This run uses the ASAP7 PDK with modified .lib files. The gates' delay, capacitance and power values were changed, so the results differ from those of the original ASAP7. The other PDK files (.lef, .gds, wire RC) are unchanged.

## config.mk

```make
export PLATFORM = asap7
export DESIGN_NAME = pwm_compare_loader
export DESIGN_NICKNAME = d
export VERILOG_FILES = /design/src/rtl/pwm_compare_loader.sv
export SDC_FILE = /design/constraint.sdc
export NUM_CORES = 1
export LEC_CHECK = 0
export ABC_CLOCK_PERIOD_IN_PS = 1090
export BUFFER_PORTS_ARGS = -buffer_cell BUFx3_ASAP7_75t_R
export CORE_MARGIN = 2
export CORE_UTILIZATION = 49
export CORNER = WC
export CTS_CLUSTER_DIAMETER = 40
export DETAILED_ROUTE_END_ITERATION = 6
export GPL_TIMING_DRIVEN = 0
export PLACE_DENSITY = 0.71
export SYNTH_ARGS = -nofsm -noshare
export SYNTH_HDL_FRONTEND = slang
export SYNTH_SLANG_ARGS = --single-unit
export WC_NLDM_LIB_FILES = /design/modified/asap7sc7p5t_AO_RVT_SS_nldm_211120.lib /design/modified/asap7sc7p5t_INVBUF_RVT_SS_nldm_220122.lib /design/modified/asap7sc7p5t_OA_RVT_SS_nldm_211120.lib /design/modified/asap7sc7p5t_SIMPLE_RVT_SS_nldm_211120.lib /design/modified/asap7sc7p5t_SEQ_RVT_SS_nldm_220123.lib
```

## constraint.sdc

```tcl
# times in ps, capacitances in fF
create_clock -name MClk -period 1090 [get_ports MClk]
set_clock_uncertainty 5 [all_clocks]
set_input_delay 218 -clock MClk [delete_from_list [all_inputs] [get_ports MClk]]
set_output_delay 218 -clock MClk [all_outputs]
set_load 1 [all_outputs]
```

## src/rtl/pwm_compare_loader.sv

```systemverilog
// pwm_compare_loader
//
// Staging stage in front of the PWM core. Per-phase compare values arrive
// over a valid/ready write port and land in shadow registers. A commit
// request arms the loader; the next carrier sync pulse copies every shadow
// value (clamped to the carrier peak) into the active Compare set in a
// single edge, so the PWM core never sees a half-updated set. If no sync
// pulse arrives within SyncTimeout cycles the commit is abandoned.
//
// Ports:
//   MClk        system clock, rising edge
//   RstN        asynchronous active-low reset
//   WrValid     write request
//   WrReady     loader accepts writes (registered, low while armed)
//   WrPhase     target phase index
//   WrData      unsigned compare value (stored unclamped)
//   CommitReq   single-cycle request to commit the shadow set
//   SyncPulse   carrier zero/peak pulse from the PWM core
//   PWMMaxCount carrier peak, clamp limit sampled on the commit edge
//   ClearFlags  clears ClampFlag and PhaseErr (a same-cycle set wins)
//   Compare     active compare values, one per phase
//   CommitDone  one-cycle pulse after a commit
//   TimeoutErr  one-cycle pulse after an abandoned commit
//   ClampFlag   sticky: a committed value exceeded PWMMaxCount
//   PhaseErr    sticky: a write targeted a phase index >= PhaseCount
module pwm_compare_loader #(
  parameter int PhaseCount  = 3,
  parameter int BIT_WIDTH   = 16,
  parameter int SyncTimeout = 1024
) (
  input  logic                                                MClk,
  input  logic                                                RstN,
  input  logic                                                WrValid,
  output logic                                                WrReady,
  input  logic [(PhaseCount > 1 ? $clog2(PhaseCount) : 1)-1:0] WrPhase,
  input  logic [BIT_WIDTH-1:0]                                WrData,
  input  logic                                                CommitReq,
  input  logic                                                SyncPulse,
  input  logic [BIT_WIDTH-1:0]                                PWMMaxCount,
  input  logic                                                ClearFlags,
  output logic [BIT_WIDTH-1:0]                                Compare [PhaseCount-1:0],
  output logic                                                CommitDone,
  output logic                                                TimeoutErr,
  output logic                                                ClampFlag,
  output logic                                                PhaseErr
);

  localparam int PW = (PhaseCount > 1) ? $clog2(PhaseCount) : 1;
  localparam int CW = $clog2(SyncTimeout);

  typedef enum logic {
    IDLE  = 1'b0,
    ARMED = 1'b1
  } state_t;

  state_t          state_reg;
  logic [CW-1:0]   cnt_reg;
  logic            wr_ready_reg;
  logic            commit_done_reg;
  logic            timeout_err_reg;
  logic            clamp_flag_reg;
  logic            phase_err_reg;

  logic                  wr_fire;
  logic                  phase_ok;
  logic                  commit_fire;
  logic                  timeout_fire;
  logic                  any_clamp;
  logic [PhaseCount-1:0] clamp_vec;

  // WrReady is only high in IDLE, so an accepted write never lands while armed.
  assign wr_fire      = WrValid && wr_ready_reg;
  assign phase_ok     = 32'(WrPhase) < 32'(PhaseCount);
  assign commit_fire  = (state_reg == ARMED) && SyncPulse;
  // A sync on the last waiting cycle takes priority over the timeout.
  assign timeout_fire = (state_reg == ARMED) && !SyncPulse &&
                        (cnt_reg == CW'(SyncTimeout - 1));
  assign any_clamp    = |clamp_vec;

  genvar gi;
  generate
    for (gi = 0; gi < PhaseCount; gi++) begin : g_phase
      logic [BIT_WIDTH-1:0] shadow_reg;
      logic [BIT_WIDTH-1:0] compare_reg;

      // Equality with the peak is a legal compare value, so only strictly
      // greater values are clamped.
      assign clamp_vec[gi] = shadow_reg > PWMMaxCount;

      always_ff @(posedge MClk or negedge RstN) begin
        if (!RstN) begin
          shadow_reg  <= '0;
          compare_reg <= '0;
        end else begin
          if (wr_fire && phase_ok && (WrPhase == PW'(gi)))
            shadow_reg <= WrData;
          // Shadow is kept as written; clamping applies to the active copy only.
          if (commit_fire)
            compare_reg <= clamp_vec[gi] ? PWMMaxCount : shadow_reg;
        end
      end

      assign Compare[gi] = compare_reg;
    end
  endgenerate

  always_ff @(posedge MClk or negedge RstN) begin
    if (!RstN) begin
      state_reg       <= IDLE;
      cnt_reg         <= '0;
      wr_ready_reg    <= 1'b0;
      commit_done_reg <= 1'b0;
      timeout_err_reg <= 1'b0;
      clamp_flag_reg  <= 1'b0;
      phase_err_reg   <= 1'b0;
    end else begin
      commit_done_reg <= commit_fire;
      timeout_err_reg <= timeout_fire;

      case (state_reg)
        IDLE: begin
          if (CommitReq) begin
            state_reg    <= ARMED;
            cnt_reg      <= '0;
            wr_ready_reg <= 1'b0;
          end else begin
            wr_ready_reg <= 1'b1;
          end
        end
        ARMED: begin
          if (commit_fire || timeout_fire) begin
            state_reg    <= IDLE;
            wr_ready_reg <= 1'b1;
          end else begin
            cnt_reg      <= cnt_reg + 1'b1;
            wr_ready_reg <= 1'b0;
          end
        end
        default: begin
          state_reg    <= IDLE;
          wr_ready_reg <= 1'b1;
        end
      endcase

      if (commit_fire && any_clamp)
        clamp_flag_reg <= 1'b1;
      else if (ClearFlags)
        clamp_flag_reg <= 1'b0;

      if (wr_fire && !phase_ok)
        phase_err_reg <= 1'b1;
      else if (ClearFlags)
        phase_err_reg <= 1'b0;
    end
  end

  assign WrReady    = wr_ready_reg;
  assign CommitDone = commit_done_reg;
  assign TimeoutErr = timeout_err_reg;
  assign ClampFlag  = clamp_flag_reg;
  assign PhaseErr   = phase_err_reg;

endmodule

```

## asap7_excerpts/config.mk

```make
# Excerpt of asap7/config.mk
# The design's config.mk overrides what is set with ?=.
export DONT_USE_CELLS          = *x1p*_ASAP7* *xp*_ASAP7*
export DONT_USE_CELLS          += SDF* ICG*
export IO_PLACER_H             ?= M4
export IO_PLACER_V             ?= M5
export MIN_ROUTING_LAYER       ?= M2
export MIN_CLK_ROUTING_LAYER   ?= M4
export MAX_ROUTING_LAYER       ?= M7
```

## asap7_excerpts/tech.lef

```lef
# Excerpt of asap7/lef/asap7_tech_1x_201209.lef
LAYER M2
  TYPE ROUTING ;
  DIRECTION HORIZONTAL ;
  WIDTH 0.018 ;
  PITCH 0.045 0.036 ;
END M2
LAYER M3
  TYPE ROUTING ;
  DIRECTION VERTICAL ;
  PITCH 0.036 ;
  WIDTH 0.018 ;
END M3
LAYER M4
  TYPE ROUTING ;
  DIRECTION HORIZONTAL ;
  PITCH 0.048 ;
  WIDTH 0.024 ;
END M4
LAYER M5
  TYPE ROUTING ;
  DIRECTION VERTICAL ;
  PITCH 0.048 ;
  WIDTH 0.024 ;
END M5
LAYER M6
  TYPE ROUTING ;
  DIRECTION HORIZONTAL ;
  PITCH 0.064 ;
  WIDTH 0.032 ;
END M6
LAYER M7
  TYPE ROUTING ;
  DIRECTION VERTICAL ;
  PITCH 0.064 ;
  WIDTH 0.032 ;
  TYPE ROUTING ;
  DIRECTION VERTICAL ;
END M7
# Excerpt of asap7/lef/asap7sc7p5t_28_R_1x_220121a.lef
SITE asap7sc7p5t
  CLASS CORE ;
  SIZE 0.054 BY 0.270 ;
END asap7sc7p5t
```

## asap7_excerpts/setRC.tcl

```tcl
# Excerpt of asap7/setRC.tcl
# kohm/um and fF/um, for estimates until the routed wires are extracted.
set_layer_rc -layer M2 -resistance 4.62311E-02 -capacitance 1.84542E-01
set_layer_rc -layer M3 -resistance 3.63251E-02 -capacitance 1.53955E-01
set_layer_rc -layer M4 -resistance 2.03083E-02 -capacitance 1.89434E-01
set_layer_rc -layer M5 -resistance 1.93005E-02 -capacitance 1.71593E-01
set_layer_rc -layer M6 -resistance 1.18619E-02 -capacitance 1.76146E-01
set_layer_rc -layer M7 -resistance 1.25311E-02 -capacitance 1.47030E-01
set_wire_rc -signal -resistance 3.23151E-02 -capacitance 1.73323E-01
set_wire_rc -clock -resistance 5.13971E-02 -capacitance 1.44549E-01
```

## asap7_excerpts/modified/cells.lib

```liberty
/* Modified .lib (not the original ASAP7 values) */
/* An excerpt, not the whole library; the values are the modified ones that the flow read. It holds,
   for a selection of cell families, the type with the most total area after synthesis (run 1). It
   also covers part of the worst setup path after synthesis (run 1). Some of that path's arcs have
   their delay table, with only the index points near the path's slews and loads. Where several
   tables fit an arc's edges, the slowest sets its delay; tables that set no delay on this path are
   left out. Further tables are examples, with their first few index points only. Units and nominal
   conditions, the same in each file, are given once. Other cells, attributes and tables are
   omitted. */
/* /design/modified/asap7sc7p5t_AO_RVT_SS_nldm_211120.lib (modified) */
library (asap7sc7p5t_AO_RVT_SS_nldm_211120) {
  delay_model : table_lookup;
  capacitive_load_unit (1,ff);
  leakage_power_unit : "1pW";
  time_unit : "1ps";
  voltage_unit : "1V";
  nom_voltage : 0.63;
  lu_table_template (delay_template_7x7_x1) {
    variable_1 : input_net_transition;
    variable_2 : total_output_net_capacitance;
  }
  power_lut_template (power_template_7x7_x1) {
    variable_1 : input_transition_time;
    variable_2 : total_output_net_capacitance;
  }
  cell (AOI221x1_ASAP7_75t_R) {
    area : 0.20412;
    leakage_power () {
      value : 3197.93;
    }
    pin (Y) {
      direction : output;
      function : "(!A1 * !B1 * !C) + (!A1 * !B2 * !C) + (!A2 * !B1 * !C) + (!A2 * !B2 * !C)";
      max_capacitance : 46.08;
      timing () {
        related_pin : "C";
        timing_sense : negative_unate;
        timing_type : combinational;
        when : "(A1 * !A2 * B1 * !B2)";
        cell_rise (delay_template_7x7_x1) {
          index_1 ("10, 20");
          index_2 ("0.72, 1.44");
          values ( \
            "21.0007, 28.3814", \
            "23.6602, 30.9525" \
          );
        }
      }
      internal_power () {
        related_pin : "C";
        when : "(!A1 * !A2 * !B1 * !B2)";
        rise_power (power_template_7x7_x1) {
          index_1 ("5, 10");
          index_2 ("0.72, 1.44");
          values ( \
            "0.197705, 0.199836", \
            "0.196254, 0.197002" \
          );
        }
      }
    }
    pin (A1) {
      direction : input;
      capacitance : 0.870136;
    }
    pin (A2) {
      direction : input;
      capacitance : 0.822272;
    }
    pin (B1) {
      direction : input;
      capacitance : 0.871462;
    }
    pin (B2) {
      direction : input;
      capacitance : 0.829167;
    }
    pin (C) {
      direction : input;
      capacitance : 0.865618;
    }
  }
}
/* /design/modified/asap7sc7p5t_INVBUF_RVT_SS_nldm_220122.lib (modified) */
library (asap7sc7p5t_INVBUF_RVT_SS_nldm_211120) {
  lu_table_template (delay_template_7x7_x1) {
    variable_1 : input_net_transition;
    variable_2 : total_output_net_capacitance;
  }
  cell (BUFx2_ASAP7_75t_R) {
    area : 0.0729;
    leakage_power () {
      value : 5167.37;
    }
    pin (Y) {
      direction : output;
      function : "A";
      max_capacitance : 92.16;
    }
    pin (A) {
      direction : input;
      capacitance : 0.41533;
    }
  }
  cell (BUFx3_ASAP7_75t_R) {
    area : 0.08748;
    pin (Y) {
      direction : output;
      function : "A";
      max_capacitance : 92.16;
      timing () {
        related_pin : "A";
        timing_sense : positive_unate;
        timing_type : combinational;
        cell_rise (delay_template_7x7_x1) {
          index_1 ("5, 10, 20");
          index_2 ("5.76, 11.52");
          values ( \
            "27.5875, 38.464", \
            "29.1091, 39.9907", \
            "32.3118, 43.1896" \
          );
        }
      }
    }
    pin (A) {
      direction : input;
      capacitance : 0.48192;
    }
  }
  cell (INVx1_ASAP7_75t_R) {
    area : 0.04374;
    leakage_power () {
      value : 1202.17;
    }
    pin (Y) {
      direction : output;
      function : "!A";
      max_capacitance : 46.08;
      timing () {
        related_pin : "A";
        timing_sense : negative_unate;
        timing_type : combinational;
        cell_rise (delay_template_7x7_x1) {
          index_1 ("5, 10, 20");
          index_2 ("0.72, 1.44, 2.88");
          values ( \
            "6.85586, 10.0901, 16.4763", \
            "8.0768, 11.3333, 17.7269", \
            "10.4949, 13.8199, 20.2278" \
          );
        }
      }
    }
    pin (A) {
      direction : input;
      capacitance : 0.491951;
    }
  }
}
/* /design/modified/asap7sc7p5t_OA_RVT_SS_nldm_211120.lib (modified) */
library (asap7sc7p5t_OA_RVT_SS_nldm_211120) {
  lu_table_template (delay_template_7x7_x1) {
    variable_1 : input_net_transition;
    variable_2 : total_output_net_capacitance;
  }
  cell (OA21x2_ASAP7_75t_R) {
    area : 0.10206;
    leakage_power () {
      value : 3743.52;
    }
    pin (Y) {
      direction : output;
      function : "(A1 * B) + (A2 * B)";
      max_capacitance : 92.16;
      timing () {
        related_pin : "A1";
        timing_sense : positive_unate;
        timing_type : combinational;
        cell_rise (delay_template_7x7_x1) {
          index_1 ("5, 10");
          index_2 ("1.44, 2.88, 5.76");
          values ( \
            "18.1184, 21.5997, 27.676", \
            "19.037, 22.5232, 28.6014" \
          );
        }
      }
    }
    pin (A1) {
      direction : input;
      capacitance : 0.497615;
    }
    pin (A2) {
      direction : input;
      capacitance : 0.526636;
    }
    pin (B) {
      direction : input;
      capacitance : 0.51566;
    }
  }
}
/* /design/modified/asap7sc7p5t_SIMPLE_RVT_SS_nldm_211120.lib (modified) */
library (asap7sc7p5t_SIMPLE_RVT_SS_nldm_211120) {
  lu_table_template (delay_template_7x7_x1) {
    variable_1 : input_net_transition;
    variable_2 : total_output_net_capacitance;
  }
  power_lut_template (power_template_7x7_x1) {
    variable_1 : input_transition_time;
    variable_2 : total_output_net_capacitance;
  }
  cell (AND3x1_ASAP7_75t_R) {
    area : 0.08748;
    leakage_power () {
      value : 3226.69;
    }
    pin (Y) {
      direction : output;
      function : "(A * B * C)";
      max_capacitance : 46.08;
      timing () {
        related_pin : "C";
        timing_sense : positive_unate;
        timing_type : combinational;
        cell_fall (delay_template_7x7_x1) {
          index_1 ("10, 20");
          index_2 ("0.72, 1.44, 2.88");
          values ( \
            "16.98, 19.8693, 25.1003", \
            "19.566, 22.4511, 27.6954" \
          );
        }
      }
    }
    pin (A) {
      direction : input;
      capacitance : 0.576101;
    }
    pin (B) {
      direction : input;
      capacitance : 0.53669;
    }
    pin (C) {
      direction : input;
      capacitance : 0.53586;
    }
  }
  cell (MAJx2_ASAP7_75t_R) {
    area : 0.13122;
    leakage_power () {
      value : 6672.81;
    }
    pin (Y) {
      direction : output;
      function : "(A * B) + (A * C) + (B * C)";
      max_capacitance : 92.16;
      timing () {
        related_pin : "A";
        timing_sense : positive_unate;
        timing_type : combinational;
        cell_rise (delay_template_7x7_x1) {
          index_1 ("5, 10");
          index_2 ("1.44, 2.88");
          values ( \
            "23.4654, 27.8236", \
            "24.5942, 28.9403" \
          );
        }
      }
    }
    pin (A) {
      direction : input;
      capacitance : 0.683732;
    }
    pin (B) {
      direction : input;
      capacitance : 1.28686;
    }
    pin (C) {
      direction : input;
      capacitance : 1.08562;
    }
  }
  cell (NAND2x1_ASAP7_75t_R) {
    area : 0.08748;
    leakage_power () {
      value : 1948.01;
    }
    pin (Y) {
      direction : output;
      function : "(!A) + (!B)";
      max_capacitance : 46.08;
      timing () {
        related_pin : "A";
        timing_sense : negative_unate;
        timing_type : combinational;
        cell_rise (delay_template_7x7_x1) {
          index_1 ("5, 10, 20");
          index_2 ("0.72, 1.44");
          values ( \
            "15.7, 20.6783", \
            "17.4246, 22.4456", \
            "21.1351, 26.1256" \
          );
        }
      }
      internal_power () {
        related_pin : "B";
        rise_power (power_template_7x7_x1) {
          index_1 ("5, 10, 20");
          index_2 ("0.72, 1.44, 2.88");
          values ( \
            "0.295733, 0.304983, 0.311712", \
            "0.283587, 0.295169, 0.303191", \
            "0.274156, 0.280403, 0.292098" \
          );
        }
      }
    }
    pin (A) {
      direction : input;
      capacitance : 0.989642;
    }
    pin (B) {
      direction : input;
      capacitance : 0.989155;
    }
  }
  cell (NOR2x1_ASAP7_75t_R) {
    area : 0.08748;
    leakage_power () {
      value : 2123.47;
    }
    pin (Y) {
      direction : output;
      function : "(!A * !B)";
      max_capacitance : 46.08;
      timing () {
        related_pin : "A";
        timing_sense : negative_unate;
        timing_type : combinational;
        cell_rise (delay_template_7x7_x1) {
          index_1 ("5, 10, 20");
          index_2 ("0.72, 1.44");
          values ( \
            "11.853, 15.8056", \
            "13.2403, 17.2222", \
            "15.6419, 19.6535" \
          );
        }
      }
    }
    pin (A) {
      direction : input;
      capacitance : 0.752164;
    }
    pin (B) {
      direction : input;
      capacitance : 0.764523;
    }
  }
  cell (OR3x1_ASAP7_75t_R) {
    area : 0.08748;
    leakage_power () {
      value : 2127.08;
    }
    pin (Y) {
      direction : output;
      function : "(A) + (B) + (C)";
      max_capacitance : 46.08;
      timing () {
        related_pin : "A";
        timing_sense : positive_unate;
        timing_type : combinational;
        cell_fall (delay_template_7x7_x1) {
          index_1 ("20, 40");
          index_2 ("0.72, 1.44, 2.88");
          values ( \
            "41.4976, 46.8016, 55.4611", \
            "46.8196, 52.0907, 60.7552" \
          );
        }
      }
    }
    pin (A) {
      direction : input;
      capacitance : 0.483278;
    }
    pin (B) {
      direction : input;
      capacitance : 0.449595;
    }
    pin (C) {
      direction : input;
      capacitance : 0.450053;
    }
  }
  cell (TIEHIx1_ASAP7_75t_R) {
    area : 0.04374;
    leakage_power () {
      value : 2.38118;
    }
    pin (H) {
      direction : output;
      function : "1";
    }
  }
  cell (XNOR2x2_ASAP7_75t_R) {
    area : 0.16038;
    pin (Y) {
      direction : output;
      function : "(A * B) + (!A * !B)";
      max_capacitance : 92.16;
      timing () {
        related_pin : "B";
        timing_sense : negative_unate;
        timing_type : combinational;
        when : "!A";
        cell_fall (delay_template_7x7_x1) {
          index_1 ("10, 20, 40, 80");
          index_2 ("1.44, 2.88, 5.76");
          values ( \
            "52.9318, 58.5412, 67.5719", \
            "55.9515, 61.5495, 70.5937", \
            "61.3654, 66.9726, 76.0082", \
            "69.093, 74.6678, 83.7015" \
          );
        }
      }
    }
    pin (A) {
      direction : input;
      capacitance : 1.00143;
    }
    pin (B) {
      direction : input;
      capacitance : 0.953258;
    }
  }
  cell (XOR2x2_ASAP7_75t_R) {
    area : 0.16038;
    leakage_power () {
      value : 5496.86;
    }
    pin (Y) {
      direction : output;
      function : "(A * !B) + (!A * B)";
      max_capacitance : 92.16;
    }
    pin (A) {
      direction : input;
      capacitance : 0.940453;
    }
    pin (B) {
      direction : input;
      capacitance : 1.00028;
    }
  }
}
/* /design/modified/asap7sc7p5t_SEQ_RVT_SS_nldm_220123.lib (modified) */
library (asap7sc7p5t_SEQ_RVT_SS_nldm_220123) {
  lu_table_template (delay_template_7x7) {
    variable_1 : input_net_transition;
    variable_2 : total_output_net_capacitance;
  }
  power_lut_template (passive_power_template_7x1) {
    variable_1 : input_transition_time;
  }
  cell (DFFASRHQNx1_ASAP7_75t_R) {
    area : 0.37908;
    leakage_power () {
      value : 5526.06;
    }
    pin (QN) {
      direction : output;
      function : "IQN";
      max_capacitance : 46.08;
      timing () {
        related_pin : "CLK";
        timing_sense : non_unate;
        timing_type : rising_edge;
        cell_rise (delay_template_7x7) {
          index_1 ("5, 10, 20");
          index_2 ("0.72, 1.44, 2.88");
          values ( \
            "54.296, 60.1502, 69.8576", \
            "55.6222, 61.487, 71.1916", \
            "58.2994, 64.1698, 73.8756" \
          );
        }
      }
    }
    pin (CLK) {
      direction : input;
      capacitance : 0.429642;
      internal_power () {
        when : "(!D * !RESETN * !SETN * !QN)";
        rise_power (passive_power_template_7x1) {
          index_1 ("5, 10");
          values ( \
            "0.244108, 0.2423" \
          );
        }
      }
    }
    pin (D) {
      direction : input;
      capacitance : 0.522533;
    }
    pin (RESETN) {
      direction : input;
      capacitance : 0.696985;
    }
    pin (SETN) {
      direction : input;
      capacitance : 1.01615;
    }
    ff (IQN,IQNN) {
      clear : "!SETN";
      clocked_on : "CLK";
      next_state : "!D";
      preset : "!RESETN";
    }
  }
}
```

(results with the modified .lib)
Use of the excerpt's cells after synthesis (run 1) --
Cells by type:
- DFFASRHQNx1 | number 112, area 42.457 um2
- AOI221x1 | number 44, area 8.981 um2
- NAND2x1 | number 67, area 5.861 um2
- OA21x2 | number 54, area 5.511 um2
- AND3x1 | number 55, area 4.811 um2
- XOR2x2 | number 24, area 3.849 um2
- BUFx2 | number 49, area 3.572 um2
- INVx1 | number 69, area 3.018 um2
- NOR2x1 | number 21, area 1.837 um2
- XNOR2x2 | number 11, area 1.764 um2
- OR3x1 | number 13, area 1.137 um2
- MAJx2 | number 7, area 0.919 um2
- BUFx3 | number 9, area 0.787 um2
- TIEHIx1 | number 1, area 0.044 um2
- other types (24) | number 118, area 14.055 um2
- all cells | number 654, area 98.605 um2

Worst setup path after synthesis (run 1), arc by arc --
No wires, ideal clock.
Start of the path: path type input -> register, arrival at the input port 218.0 ps
Arcs:
- BUFx3 | pins A to Y, edge in and out rise to rise, slew at the input 0.0 ps, fanout 8, load 6.67 fF, cell delay 27.8 ps
- XNOR2x2 | pins B to Y, edge in and out rise to fall, slew at the input 32.3 ps, fanout 1, load 0.49 fF, cell delay 55.6 ps
- OR4x1 | pins A to Y, edge in and out fall to fall, slew at the input 14.5 ps, fanout 3, load 1.53 fF, cell delay 56.0 ps
- OR3x1 | pins A to Y, edge in and out fall to fall, slew at the input 29.7 ps, fanout 2, load 0.95 fF, cell delay 45.8 ps
- OR3x1 | pins A to Y, edge in and out fall to fall, slew at the input 20.4 ps, fanout 3, load 2.07 fF, cell delay 50.7 ps
- AO21x2 | pins A2 to Y, edge in and out fall to fall, slew at the input 30.9 ps, fanout 6, load 3.54 fF, cell delay 52.9 ps
- BUFx6f | pins A to Y, edge in and out fall to fall, slew at the input 29.6 ps, fanout 10, load 5.25 fF, cell delay 30.0 ps
- AND3x1 | pins C to Y, edge in and out fall to fall, slew at the input 14.2 ps, fanout 1, load 0.86 fF, cell delay 18.6 ps
- AOI221x1 | pins C to Y, edge in and out fall to rise, slew at the input 10.5 ps, fanout 1, load 0.52 fF, cell delay 19.1 ps
End of the path: data arrival time 574.6 ps, required time 1056.7 ps, path slack 482.2 ps

(results with the modified .lib)
==> results of run 1 <==
## routing by layer
layer	part of all wire [%]	GRT usage, %
M7	0	0
M6	0	0
M5	3.9	2.31
M4	10	2.84
M3	49	16.6
M2	37	18.4
## worst paths after layout
check | start | to | slack, ps
worst max-delay path | PWMMaxCount[4] | g_phase[2].compare_reg[12]$_DFFE_PN0P_ | 511
worst min-delay path | ClampFlag$_DFFE_PN0P_ | ClampFlag$_DFFE_PN0P_ | 49
worst max register to register | g_phase[2].shadow_reg[7]$_DFFE_PN0P_ | g_phase[2].compare_reg[12]$_DFFE_PN0P_ | 587
worst min register to register | ClampFlag$_DFFE_PN0P_ | ClampFlag$_DFFE_PN0P_ | 49
max in group asynchronous | RstN | g_phase[1].compare_reg[11]$_DFFE_PN0P_ | 832
min in group asynchronous | RstN | state_reg$_DFF_PN0_ | 145
## metrics by stage
stage,cells,hold WS (ps)
3_3_place_gp,944,48.6
4_1_cts,962,48.6
3_5_place_dp,946,50.1
5_1_grt,962,50.4
2_1_floorplan,765,46.8
6_report,962,48.6
## Yosys cell counts, drive strengths merged, types with 2 or more instances
cell,number,area share [%]
AND2,14,1.2
AO21,10,0.90
MAJ,7,0.93
OR4,7,0.75
INV,69,3.1
AND5,8,0.95
AND3,55,4.9
OAI22,8,1.2
XNOR2,11,1.8
AOI221,44,9.1
AOI211,5,0.89
BUF,66,5.7
OAI21,9,1.1
AOI22,2,0.30
OR5,3,0.35
NOR2,21,1.9
OA21,54,5.6
XOR2,26,4.3
OA211,6,0.71
AND4,8,0.83
DFFASRHQN,112,43
OR2,12,1.1
OR3,14,1.3
NAND2,67,5.9
OA22,8,1.2
OA31,2,0.44
AOI21,3,0.35
## final cells by class
class	instances	area [sq um]	share of cell area, %
well taps	102	2.97	2.56
plain buffers	66	5.61	4.83
multi-input cells	406	47.5	40.9
flip-flops and latches	112	42.5	36.6
clock inverters	4	0.846	0.728
inverters	69	3.02	2.60
clock buffers	12	1.47	1.27
repair buffers	79	7.39	6.36
tie cells	112	4.90	4.22
## cell families after synthesis
| kind of cell | count (synthesis) |
|---|---|
| AOI/OAI and AO/OA | 152 |
| other | 1 |
| DFF | 112 |
| and+or+nand+nor | 210 |
| buffers and inverters | 135 |
| adders and majority gates | 7 |
| xor gates and xnor gates | 37 |
## power groups by stage
stage,sequential [W],clock [W],combinational [W]
finish,0.000175,0.0000590,0.000199
global route,0.000176,0.0000620,0.000207
CTS,0.000174,0.0000592,0.000200
detailed placement,0.000177,0,0.000200
global placement,0.000177,0,0.000196
floorplan,0.000172,0,0.000151
==> results.env, run 1 <==
CORE-AREA_SQ_UM=194
SYN-INSTANCE-COUNT=654
CRIT_PATH_START_KIND='input pin'
WL_M2_MICRONS=830
CRIT_CELLS=9
INITIAL_UTILIZATION_PCT=50.8
GRT_REMAINING_OVERFLOW=0
RSZ0062_AT_GRT='false'
WORST_PATH_DOMINANT_CELL_FAMILY='simple AND/OR/NAND/NOR gates'
PRE_CTS_SLACK_PS=429
WORST-ENDPOINT-REQUIRED_PS=1142
CTS-ROOT-TO-SINK-BUFFERS=2
PATH_CELLS='BUFx3 > XNOR2x2 > OR5x1 > OR4x1 > AOI211x1 > NOR2x1 > BUFx3 > AND3x1 > AOI221x1'
ROUTED_WL_MM=2.25
POWER_DENSITY_mW_PER_MM2=3720
DOMINANTREGCELLSYNTH='DFFASRHQNx1_ASAP7_75t_R'
POWER_REPORT.INTERNAL_TOTAL_W=0.000303
PLACED_CELL_AREA_SQ_UM=114
POWER.SWITCHING_W=0.000128
POST_SYNTH_ARST_SHARE_PCT=100
FINAL_CELL_MIX='112 x DFFASRHQNx1_ASAP7_75t_R, 112 x TIEHIx1_ASAP7_75t_R, 85 x BUFx3_ASAP7_75t_R, 69 x INVx1_ASAP7_75t_R, 67 x NAND2x1_ASAP7_75t_R'
YOSYSWARNINGCOUNT=1
DIE_W_MICRONS=18.2
RELSLEWSLACK_PCT=60.9
GLOBAL_ROUTE.USAGE.TOTAL_PCT=8.22
DETAIL_ROUTE.ITER0.VIOLATIONS=129
M4_LENGTH_MICRONS=236
DRTANTENNAVIOLNETS=0
POWER.LEAKAGE_nW=1980
GRT_MAX_DEGREE=47
SYNTH.CELL_AREA_SQ_UM=98.6
LAYOUT-DRIVE-GT1-SHARE_PCT=35.2
LAYOUT.NETS=895
POWER.SEQUENTIAL.FRACTION_PCT=40.4
CORE.ROWCOUNT=51
DRT-PASS1-ITER-COUNT=4
FINALWEIGHTEDCONGESTION=0.585
WORSTHOLDPATHTYPE='reg2reg'
SYNTH_SEQUENTIAL_AREA_RATIO_PCT=43.1
FIN_AREA_SQ_UM=116
FLOW.AREA_GROWTH_FROM_SYNTHESIS_PCT=17.8
STATUS='complete, no violations'
CRITPATHARRIVALTIME_PS=631
FINAL_SETUP_FAILS=0
CTS_SETUP_BUFFERS=0
INSERTION_DELAY_PS=83
WORSTSETUPPATHTYPE='in2reg'
POWER.TOTAL_W=0.000432
PATH_COMMON_CELL='BUFx3_ASAP7_75t_R'
ADDER_CELL_SHARE_OF_THE_SYNTHESIZED_AREA_PCT=0.932
SYNTH.FF_LATCH_COUNT=112
POSTSYNTHAREAPERCELL_SQ_UM=0.151
FINALCRITICALPERIOD_PS=579
SWITCHING_SHARE_PCT=29.5
CAP_VIOLATIONS=0
POST_SYNTH_NUM_CELL_TYPES=38
SLEW_VIOLATIONS=0
DRCVIOLATIONCOUNT=0
CRITICAL_PATH_ENDPOINT_CATEGORY='flop'
FMAX_MHz=1730
POST_SYNTH_AND_OR_NAND_NOR_AREA_FRACTION_PCT=19.3
TRITONCTS.NUM_BUFFERS=9
SETUP_TOTAL_NEGATIVE_SLACK_PS=0
GRT_PASS1_WL_MM=3.44
WL_PER_CELL_MICRONS=2.34
FIRST_GLOBAL_VIAS=6408
DP_HPWL_MM=1.84
POST_CTS_RESIZED=0
FINAL.SETUP.WORST_SLACK_PS=511
TRITONCTS='built'
ROUTED-WL-M3_MM=1.10
DIE-HEIGHT_MICRONS=18.2
SYNTH_COMB_AREA_LEADER='compound AO/OA/AOI/OAI gates'
CTS_HOLD_REPAIR.BUFFERS=0
TIGHTESTPINTRANSITION_PS=125
CTS-ROOT-BUF='BUFx4_ASAP7_75t_R'
CLOCK_SHARE_OF_POWER_PCT=13.6
FINAL_HOLD_VIOL_COUNT=0
CRITPATHBUFINV=2
ANTENNA-DIODE-COUNT=0
MAX_STAGE_DELAY_PS=81
DETAIL_ROUTE.VIAS_PER_CELL=7.18
IO_PINS=93
SYNTH-COMPOUND-AREA-SHARE_PCT=21.9
CLK_PIN_SLEW_WORST_PATHS_PS=44
CLOCK_SINKS=112
FLOORPLAN.DIE_AREA_SQ_UM=331
SYNTH_XOR_XNOR_AREA_SHARE_PCT=6.05
N_FILL_CELL=1028
PART_OF_THE_TOTAL_POWER_DISSIPATED_IN_COMBINATIONAL_LOGIC_PCT=45.9
CRITPATHSLOWESTCELL='OR5x1_ASAP7_75t_R'
IO_BUFFERS=77
VIAS=6905
POST-ROUTE-PERIOD-UTIL_PCT=53.2
MAX-VDD-IR-DROP_uV=1370
PATH_MAX_FANOUT=10
H-TREE-DEPTH=3
UTILIZATION_PCT=59.8
R2R.WORST_PATH.CELLS=9
HOLD_PATH_DEPTH=1
Power figures use the tool's default switching activity.
==> run 2, diff against run 1 <==
Settings changed: ABC_AREA from default to 1, ABC_CLOCK_PERIOD_IN_PS 1090 to 560, PLACE_DENSITY 0.71 to 0.7.
Clock period 1090 ps to 560 ps, I/O delays scaled along.
(results with the modified .lib)
==> results.env, run 2 <==
STATUS='complete, no violations'
FMAX_MHz=2790
CRIT_PATH_START_KIND='flop'
POST_SYNTH_ARST_SHARE_PCT=100  # unchanged
CORE-AREA_SQ_UM=224  # +15%
SYNTH.CELL_AREA_SQ_UM=112  # +14%
IO_PINS=93  # unchanged
ROUTED_WL_MM=2.46  # +8.9%
RSZ0062_AT_GRT='false'
FINAL_CELL_MIX='208 x INVx1_ASAP7_75t_R, 150 x OAI21x1_ASAP7_75t_R, 112 x DFFASRHQNx1_ASAP7_75t_R, 112 x TIEHIx1_ASAP7_75t_R, 104 x NOR2x1_ASAP7_75t_R'
CORE.ROWCOUNT=55  # +7.8%
POWER_DENSITY_mW_PER_MM2=6760  # +82%
CRITPATHARRIVALTIME_PS=414  # -217 ps
CELL_TYPES_WITH_THE_HIGHEST_COUNTS_AFTER_SYNTHESIS='208 x INVx1_ASAP7_75t_R, 150 x OAI21x1_ASAP7_75t_R, 112 x DFFASRHQNx1_ASAP7_75t_R'
RELSLEWSLACK_PCT=67.5  # +6.6 points
POST_SYNTH_NUM_CELL_TYPES=30  # -21%
CAP_VIOLATIONS=0  # unchanged
LAYOUT-DRIVE-GT1-SHARE_PCT=22.3  # -13 points
TRITONCTS='built'
WL_PER_CELL_MICRONS=2.03  # -14%
FIRST_GLOBAL_VIAS=7089  # +11%
WORST_R2R_STARTPOINT='g_phase[0].shadow_reg[12]$_DFFE_PN0P_'
FINAL_SETUP_FAILS=0  # unchanged
TIMING.REG2REG.SETUP_SLACK_PS=202  # -385 ps
INITIAL_UTILIZATION_PCT=50.2  # -0.57 points
DETAIL_ROUTE.ITER0.VIOLATIONS=159  # +23%
PATH_MAX_FANOUT=10  # unchanged
TRITONCTS.NUM_BUFFERS=9  # unchanged
DETAIL_ROUTE.VIAS_PER_CELL=6.39  # -11%
POST_CTS_RESIZED=0  # unchanged
CTS_SETUP_BUFFERS=0  # unchanged
CRITICAL_PATH_ENDPOINT_CATEGORY='flop'
LAYOUT.NETS=1137  # +27%
DRT-PASS1-ITER-COUNT=4  # unchanged
POWER.LEAKAGE_nW=2470  # +25%
YOSYSWARNINGCOUNT=1  # unchanged
FLOW.AREA_GROWTH_FROM_SYNTHESIS_PCT=15.7
INSERTION_DELAY_PS=83  # about the same
TIGHTESTPINTRANSITION_PS=104  # -21.2 ps
ANTENNA-DIODE-COUNT=0  # unchanged
GRT_REMAINING_OVERFLOW=0  # unchanged
FINALWEIGHTEDCONGESTION=0.589  # +0.72%
DOMINANTREGCELLSYNTH='DFFASRHQNx1_ASAP7_75t_R'
H-TREE-DEPTH=3  # unchanged
GLOBAL_ROUTE.USAGE.TOTAL_PCT=8.27  # +0.048 points
WORSTSETUPPATHTYPE='reg2reg'
MAX-VDD-IR-DROP_uV=2260  # +65%
SYNTH.TOP_CELLS.BY_AREA='DFFASRHQNx1_ASAP7_75t_R 38%, OAI21x1_ASAP7_75t_R 16%, INVx1_ASAP7_75t_R 8.1%'
CTS_HOLD_REPAIR.BUFFERS=0  # unchanged
UTILIZATION_PCT=58.1  # -1.7 points
WORST-ENDPOINT-REQUIRED_PS=616  # -526 ps
CTS-ROOT-TO-SINK-BUFFERS=2  # unchanged
FLOORPLAN.DIE_AREA_SQ_UM=367  # +11%
CRIT_END='g_phase[0].compare_reg[12]$_DFFE_PN0P_'
POST-ROUTE-PERIOD-UTIL_PCT=64.0
DRTANTENNAVIOLNETS=0  # unchanged
DIE_W_MICRONS=19.1  # +5.3%
WORSTREG2REGEND='g_phase[0].compare_reg[12]$_DFFE_PN0P_'
R2R.WORST_PATH.CELLS=10  # +1
SYNTH.TOP_CELL.AREA_SHARE_PCT=37.8  # -5.3 points
GRT_PASS1_WL_MM=3.86  # +12%
FINAL_HOLD_VIOL_COUNT=0  # unchanged
YOSYSMOSTFREQUENTCELL='INVx1_ASAP7_75t_R'
SYNTH.FF_LATCH_COUNT=112  # unchanged
POSTSYNTHAREAPERCELL_SQ_UM=0.126  # -17%
SLEW_VIOLATIONS=0  # unchanged
SETUP_TOTAL_NEGATIVE_SLACK_PS=0  # unchanged
GRT_MAX_DEGREE=36  # -23%
DIE-HEIGHT_MICRONS=19.1  # +5.3%
IO_BUFFERS=77  # unchanged
MOSTFREQUENTLAYOUTCELL='INVx1_ASAP7_75t_R'
CLK_PIN_SLEW_WORST_PATHS_PS=43  # about the same
WORSTHOLDPATHTYPE='in2async'
VIAS=7747  # +12%
CLOCK_SINKS=112  # unchanged
SYN-INSTANCE-COUNT=895  # +37%
DP_HPWL_MM=1.94  # +5.8%
FINALCRITICALPERIOD_PS=358
CTS-ROOT-BUF='BUFx4_ASAP7_75t_R'
SYNTH.LARGEST_AREA_CELL='DFFASRHQNx1_ASAP7_75t_R'
WORST_SETUP_PATH_STARTPOINT='g_phase[0].shadow_reg[12]$_DFFE_PN0P_'
SYNTH_SEQUENTIAL_AREA_RATIO_PCT=37.8  # -5.3 points
DRCVIOLATIONCOUNT=0  # unchanged
==> run 2: cell count changes after synthesis, sizes merged, moves of 19 or more <==
cell	delta
AND2	+48
OAI21	+141
AOI221	-44
XOR2	-22
AO21	+31
INV	+145
AND3	-46
OAI22	+26
BUF	-19
OA21	-36
NOR2	+85
==> run 2: power breakdown <==
part | total, W | switching (W) | leakage, nW | internal (W)
Combinational | 0.000442 | 0.000191 | 2020 | 0.000249
Clock | 0.000116 | 0.0000611 | 87.9 | 0.0000549
Sequential | 0.000321 | 0.0000450 | 356 | 0.000276
Total | 0.000879 | 0.000297 | 2470 | 0.000580
==> run 2: cell type report <==
cell class / count / area [sq um]
buffer: 47 / 6.40
clock buffer: 12 / 1.59
clock inverter: 4 / 0.321
fill: 1282 / 93.6
inverter: 214 / 9.45
multi-input combinational: 521 / 54.0
sequential: 112 / 42.5
tap: 110 / 3.21
tie: 112 / 4.90
timing repair buffer: 80 / 7.71
==> run 2: worst min-delay path by stage <==
stage | startpoint | to | slack [ps] | cells after the start
2_1_floorplan | g_phase[1].compare_reg[4]$_DFFE_PN0P_ | g_phase[1].compare_reg[4]$_DFFE_PN0P_ | 47 | 1
3_3_place_gp | g_phase[1].compare_reg[7]$_DFFE_PN0P_ | g_phase[1].compare_reg[7]$_DFFE_PN0P_ | 49 | 1
5_1_grt | RstN | g_phase[0].compare_reg[13]$_DFFE_PN0P_ | 30 | 1
4_1_cts | RstN | g_phase[0].compare_reg[13]$_DFFE_PN0P_ | 33 | 1
3_5_place_dp | g_phase[1].compare_reg[9]$_DFFE_PN0P_ | g_phase[1].compare_reg[9]$_DFFE_PN0P_ | 49 | 1
6_report | RstN | g_phase[0].compare_reg[13]$_DFFE_PN0P_ | 36 | 1
==> run 2: kinds of logic after synthesis <==
group / Yosys count / synth area share, %
buffers and inverters: 261 / 14.1
AND/OR/NAND/NOR: 261 / 21.2
adder cells (fa/ha/maj): 9 / 1.05
flip-flops: 112 / 37.8
XOR/XNOR: 4 / 0.584
other: 1 / 0.0389
AO/OA/AOI/OAI: 247 / 25.2
==> run 2: through the flow <==
step                power [W]  instance area, sq um  setup slack, ps  hold slack [ps]  instances
finish               0.000879                   130              202             35.7       1212
global route         0.000913                   130              191             29.6       1212
CTS                  0.000884                   130              202             33.0       1212
detailed placement   0.000771                   128              146             49.5       1196
global placement     0.000767                   127              148             48.6       1193
floorplan            0.000666                   117              190             47.0       1006
==> run 2: worst max-delay path, stage by stage, from the launching register on <==
cell and delay [ps]:
DFFASRHQNx1_ASAP7_75t_R 77, BUFx12f_ASAP7_75t_R 29, XOR2x2_ASAP7_75t_R 40, NAND2x1_ASAP7_75t_R 20
NOR2x1_ASAP7_75t_R 20, AND2x4_ASAP7_75t_R 24, AND2x4_ASAP7_75t_R 22, OAI21x1_ASAP7_75t_R 37
BUFx12f_ASAP7_75t_R 38, OAI21x1_ASAP7_75t_R 10, OAI21x1_ASAP7_75t_R 10
==> run 2: metal layers <==
metal,vias to the layer above,wire length [microns],track usage (%)
M1,3033,-,-
M2,4231,971,19.6
M3,413,1170,16.1
M4,68,230,2.47
M5,2,87,2.32
M6,0,0,0
M7,-,0,0
==> run 3, diff against run 2 <==
Settings changed: ABC_AREA 1 to 0, ABC_CLOCK_PERIOD_IN_PS 560 to 320, PLACE_DENSITY 0.7 to 0.73.
Clock period 560 ps to 320 ps, I/O delays scaled along.
(results with the modified .lib)
==> results.env, run 3 (synthesis results as in run 1) <==
STATUS='finished with violations'
VIOLATIONS='negative setup slack'
GRT_MAX_DEGREE=47  # +31%
GRT.M3_USAGE_PCT=18.1  # +2.1 points
FINISH.CELL_COUNT_WITHOUT_FILLERS=1037  # -14%
IO_PINS=93  # unchanged
FINAL_CELL_MIX='135 x BUFx3_ASAP7_75t_R, 112 x DFFASRHQNx1_ASAP7_75t_R, 112 x TIEHIx1_ASAP7_75t_R, 68 x INVx1_ASAP7_75t_R, 64 x NAND2x1_ASAP7_75t_R'
TIGHTESTPINTRANSITION_PS=102  # -2.14 ps
RELSLEWSLACK_PCT=68.2  # +0.67 points
WORST_SETUP_PATH_STARTPOINT='g_phase[2].shadow_reg[6]$_DFFE_PN0P_'
FIRST_GLOBAL_VIAS=6717  # -5.2%
SLEW_VIOLATIONS=0  # unchanged
DRCVIOLATIONCOUNT=0  # unchanged
DRTANTENNAVIOLNETS=0  # unchanged
WORST_PATH_DOMINANT_CELL_FAMILY='simple AND/OR/NAND/NOR gates'
WORSTHOLDPATHTYPE='in2reg'
FRACTION_OF_M2_TRACKS_USED_BY_GLOBAL_ROUTING_PCT=19.8  # +0.17 points
VIAS=7458  # -3.7%
POST-ROUTE-PERIOD-UTIL_PCT=141  # +77 points
WORST-ENDPOINT-REQUIRED_PS=372  # -244 ps
DIE_W_MICRONS=18.2  # -5.0%
FLOW.AREA_GROWTH_FROM_SYNTHESIS_PCT=27.1
INSERTION_DELAY_PS=83  # about the same
DETAIL_ROUTE.VIAS_PER_CELL=7.19  # +13%
ROUTED_WL_MM=2.41  # -1.8%
TOP_USAGE_LAYER='M2'
PATH_CELLS='XNOR2x2 > OR5x1 > OR4x1 > AOI211x1 > NOR2x2 > BUFx6f > AND3x1 > AOI221x1'
WORST_R2R_STARTPOINT='g_phase[2].shadow_reg[6]$_DFFE_PN0P_'
POWER.LEAKAGE_nW=2500  # +1.5%
CRITICAL_PATH_ENDPOINT_CATEGORY='flop'
ANTENNA-DIODE-COUNT=0  # unchanged
GRT_PASS1_WL_MM=3.65  # -5.3%
CAP_VIOLATIONS=0  # unchanged
DP_HPWL_MM=1.85  # -5.0%
MAX_STAGE_DELAY_PS=76  # about the same
MOSTFREQUENTLAYOUTCELL='BUFx3_ASAP7_75t_R'
DIE-HEIGHT_MICRONS=18.2  # -5.0%
GRT_USE_M4_PCT=1.87  # -0.60 points
PLACED_CELL_AREA_SQ_UM=116  # -9.6%
FINAL.SETUP.WORST_SLACK_PS=-131  # -332 ps
CLK_PIN_SLEW_WORST_PATHS_PS=43  # about the same
FINAL_SETUP_FAILS=56  # +56
IO_BUFFERS=77  # unchanged
CRITPATHSLOWESTCELL='DFFASRHQNx1_ASAP7_75t_R'
FMAX_MHz=2220  # -20%
TRITONCTS='built'
PLACEDCELLCOUNT=946  # -21%
WL_PER_CELL_MICRONS=2.33  # +15%
POWER.TOTAL_W=0.00155  # +76%
N_FILL_CELL=1006  # -22%
TRITONCTS.NUM_BUFFERS=9  # unchanged
GRT_REMAINING_OVERFLOW=0  # unchanged
CRIT_PATH_START_KIND='flop'
CTS-ROOT-TO-SINK-BUFFERS=2  # unchanged
TIMING.HOLD.WORST.START='SyncPulse'
UTILIZATION_PCT=64.6  # +6.4 points
RSZ0062_AT_GRT='true'
PATH_MAX_FANOUT=5  # -5
FINAL_HOLD_VIOL_COUNT=0  # unchanged
WORSTSETUPPATHTYPE='reg2reg'
LAYOUT.NETS=970  # -15%
DETAIL_ROUTE.ITER0.VIOLATIONS=198  # +25%
FIN_AREA_SQ_UM=125  # -3.7%
CTS-ROOT-BUF='BUFx4_ASAP7_75t_R'
CORE.ROWCOUNT=51  # -7.3%
INITIAL_UTILIZATION_PCT=50.8  # +0.57 points
CRITPATHBUFINV=1  # -1
CRITPATHARRIVALTIME_PS=503  # +88 ps
CLOCK_SINKS=112  # unchanged
FINAL.HOLD.WORST_SLACK_PS=3.88  # -31.8 ps
CORE-AREA_SQ_UM=194  # -13%
FINALCRITICALPERIOD_PS=451  # +92.3 ps
H-TREE-DEPTH=3  # unchanged
FLOORPLAN.DIE_AREA_SQ_UM=331  # -9.8%
POWER_DENSITY_mW_PER_MM2=12400  # +83%
MAX-VDD-IR-DROP_uV=3690  # +63%
LAYOUT-DRIVE-GT1-SHARE_PCT=41.4  # +19 points
FINALWEIGHTEDCONGESTION=0.592  # +0.37%
DRT-PASS1-ITER-COUNT=4  # unchanged
GLOBAL_ROUTE.USAGE.TOTAL_PCT=8.74  # +0.47 points
[run 3: changes by cell type in the layout (fill, tap and decap cells not counted), sizes merged, moves of 12 or more]
cell / change
BUF: +91
NOR2: -85
XOR2: +22
OAI22: -26
OR3: +13
AND3: +46
AND2: -48
AO21: -31
AOI221: +44
INV: -144
OAI21: -141
OR2: +12
OA21: +36
[run 3: power by group]
part | internal (W) | switching, W | total (W)
sequential | 0.000507 | 0.0000820 | 0.000590
clock | 0.0000723 | 0.000107 | 0.000179
combinational | 0.000513 | 0.000267 | 0.000782
[run 3: cell type report]
| class | instances | area [sq um] | share of cell area [%] |
|---|---|---|---|
| well taps | 102 | 2.97 | 2.37 |
| flip-flops and latches | 112 | 42.5 | 33.9 |
| tie cells | 112 | 4.90 | 3.91 |
| clock inverters | 6 | 0.816 | 0.652 |
| clock buffers | 10 | 1.06 | 0.850 |
| plain buffers | 59 | 6.68 | 5.33 |
| inverters | 69 | 3.03 | 2.42 |
| repair buffers | 161 | 15.3 | 12.2 |
| multi-input cells | 406 | 48.1 | 38.4 |
[run 3: final timing paths]
kind / to / cells past startpoint / slack [ps]
hold / removal: TimeoutErr$_DFF_PN0_ / 3 / 4
setup / recovery: g_phase[2].compare_reg[11]$_DFFE_PN0P_ / 8 / -131
setup reg to reg: g_phase[2].compare_reg[11]$_DFFE_PN0P_ / 8 / -131
max in group asynchronous: g_phase[2].compare_reg[8]$_DFFE_PN0P_ / 3 / 204
hold reg to reg: ClampFlag$_DFFE_PN0P_ / 1 / 48
min in group asynchronous: state_reg$_DFF_PN0_ / 2 / 8
[run 3: tightest hold or removal path: stages]
cell and delay, ps:
BUFx3_ASAP7_75t_R 21, OR3x1_ASAP7_75t_R 22, INVx1_ASAP7_75t_R 7
[run 3: timing repair]
item / CTS / global route
hold buffers: 19 / 0
setup buffers: 45 / 16
gates cloned: 2 / 2
pin swaps: 32 / 25
setup endpoints to repair: 62 / 83
resized for setup: 19 / 16
hold endpoints to repair: 70 / 0
[run 3: through the flow]
| step | setup TNS [ps] | setup WS, ps |
|---|---|---|
| after floorplan | -4823 | -129 |
| after global placement | -7009 | -163 |
| after detailed placement | -7283 | -166 |
| after CTS | -5265 | -130 |
| after global routing | -5806 | -139 |
| final | -5299 | -131 |
[run 3: routing by layer]
metal | up-vias | wire, microns
M7 | - | 0
M6 | 0 | 0
M5 | 2 | 102
M4 | 78 | 234
M3 | 497 | 1190
M2 | 4203 | 880
M1 | 2678 | -
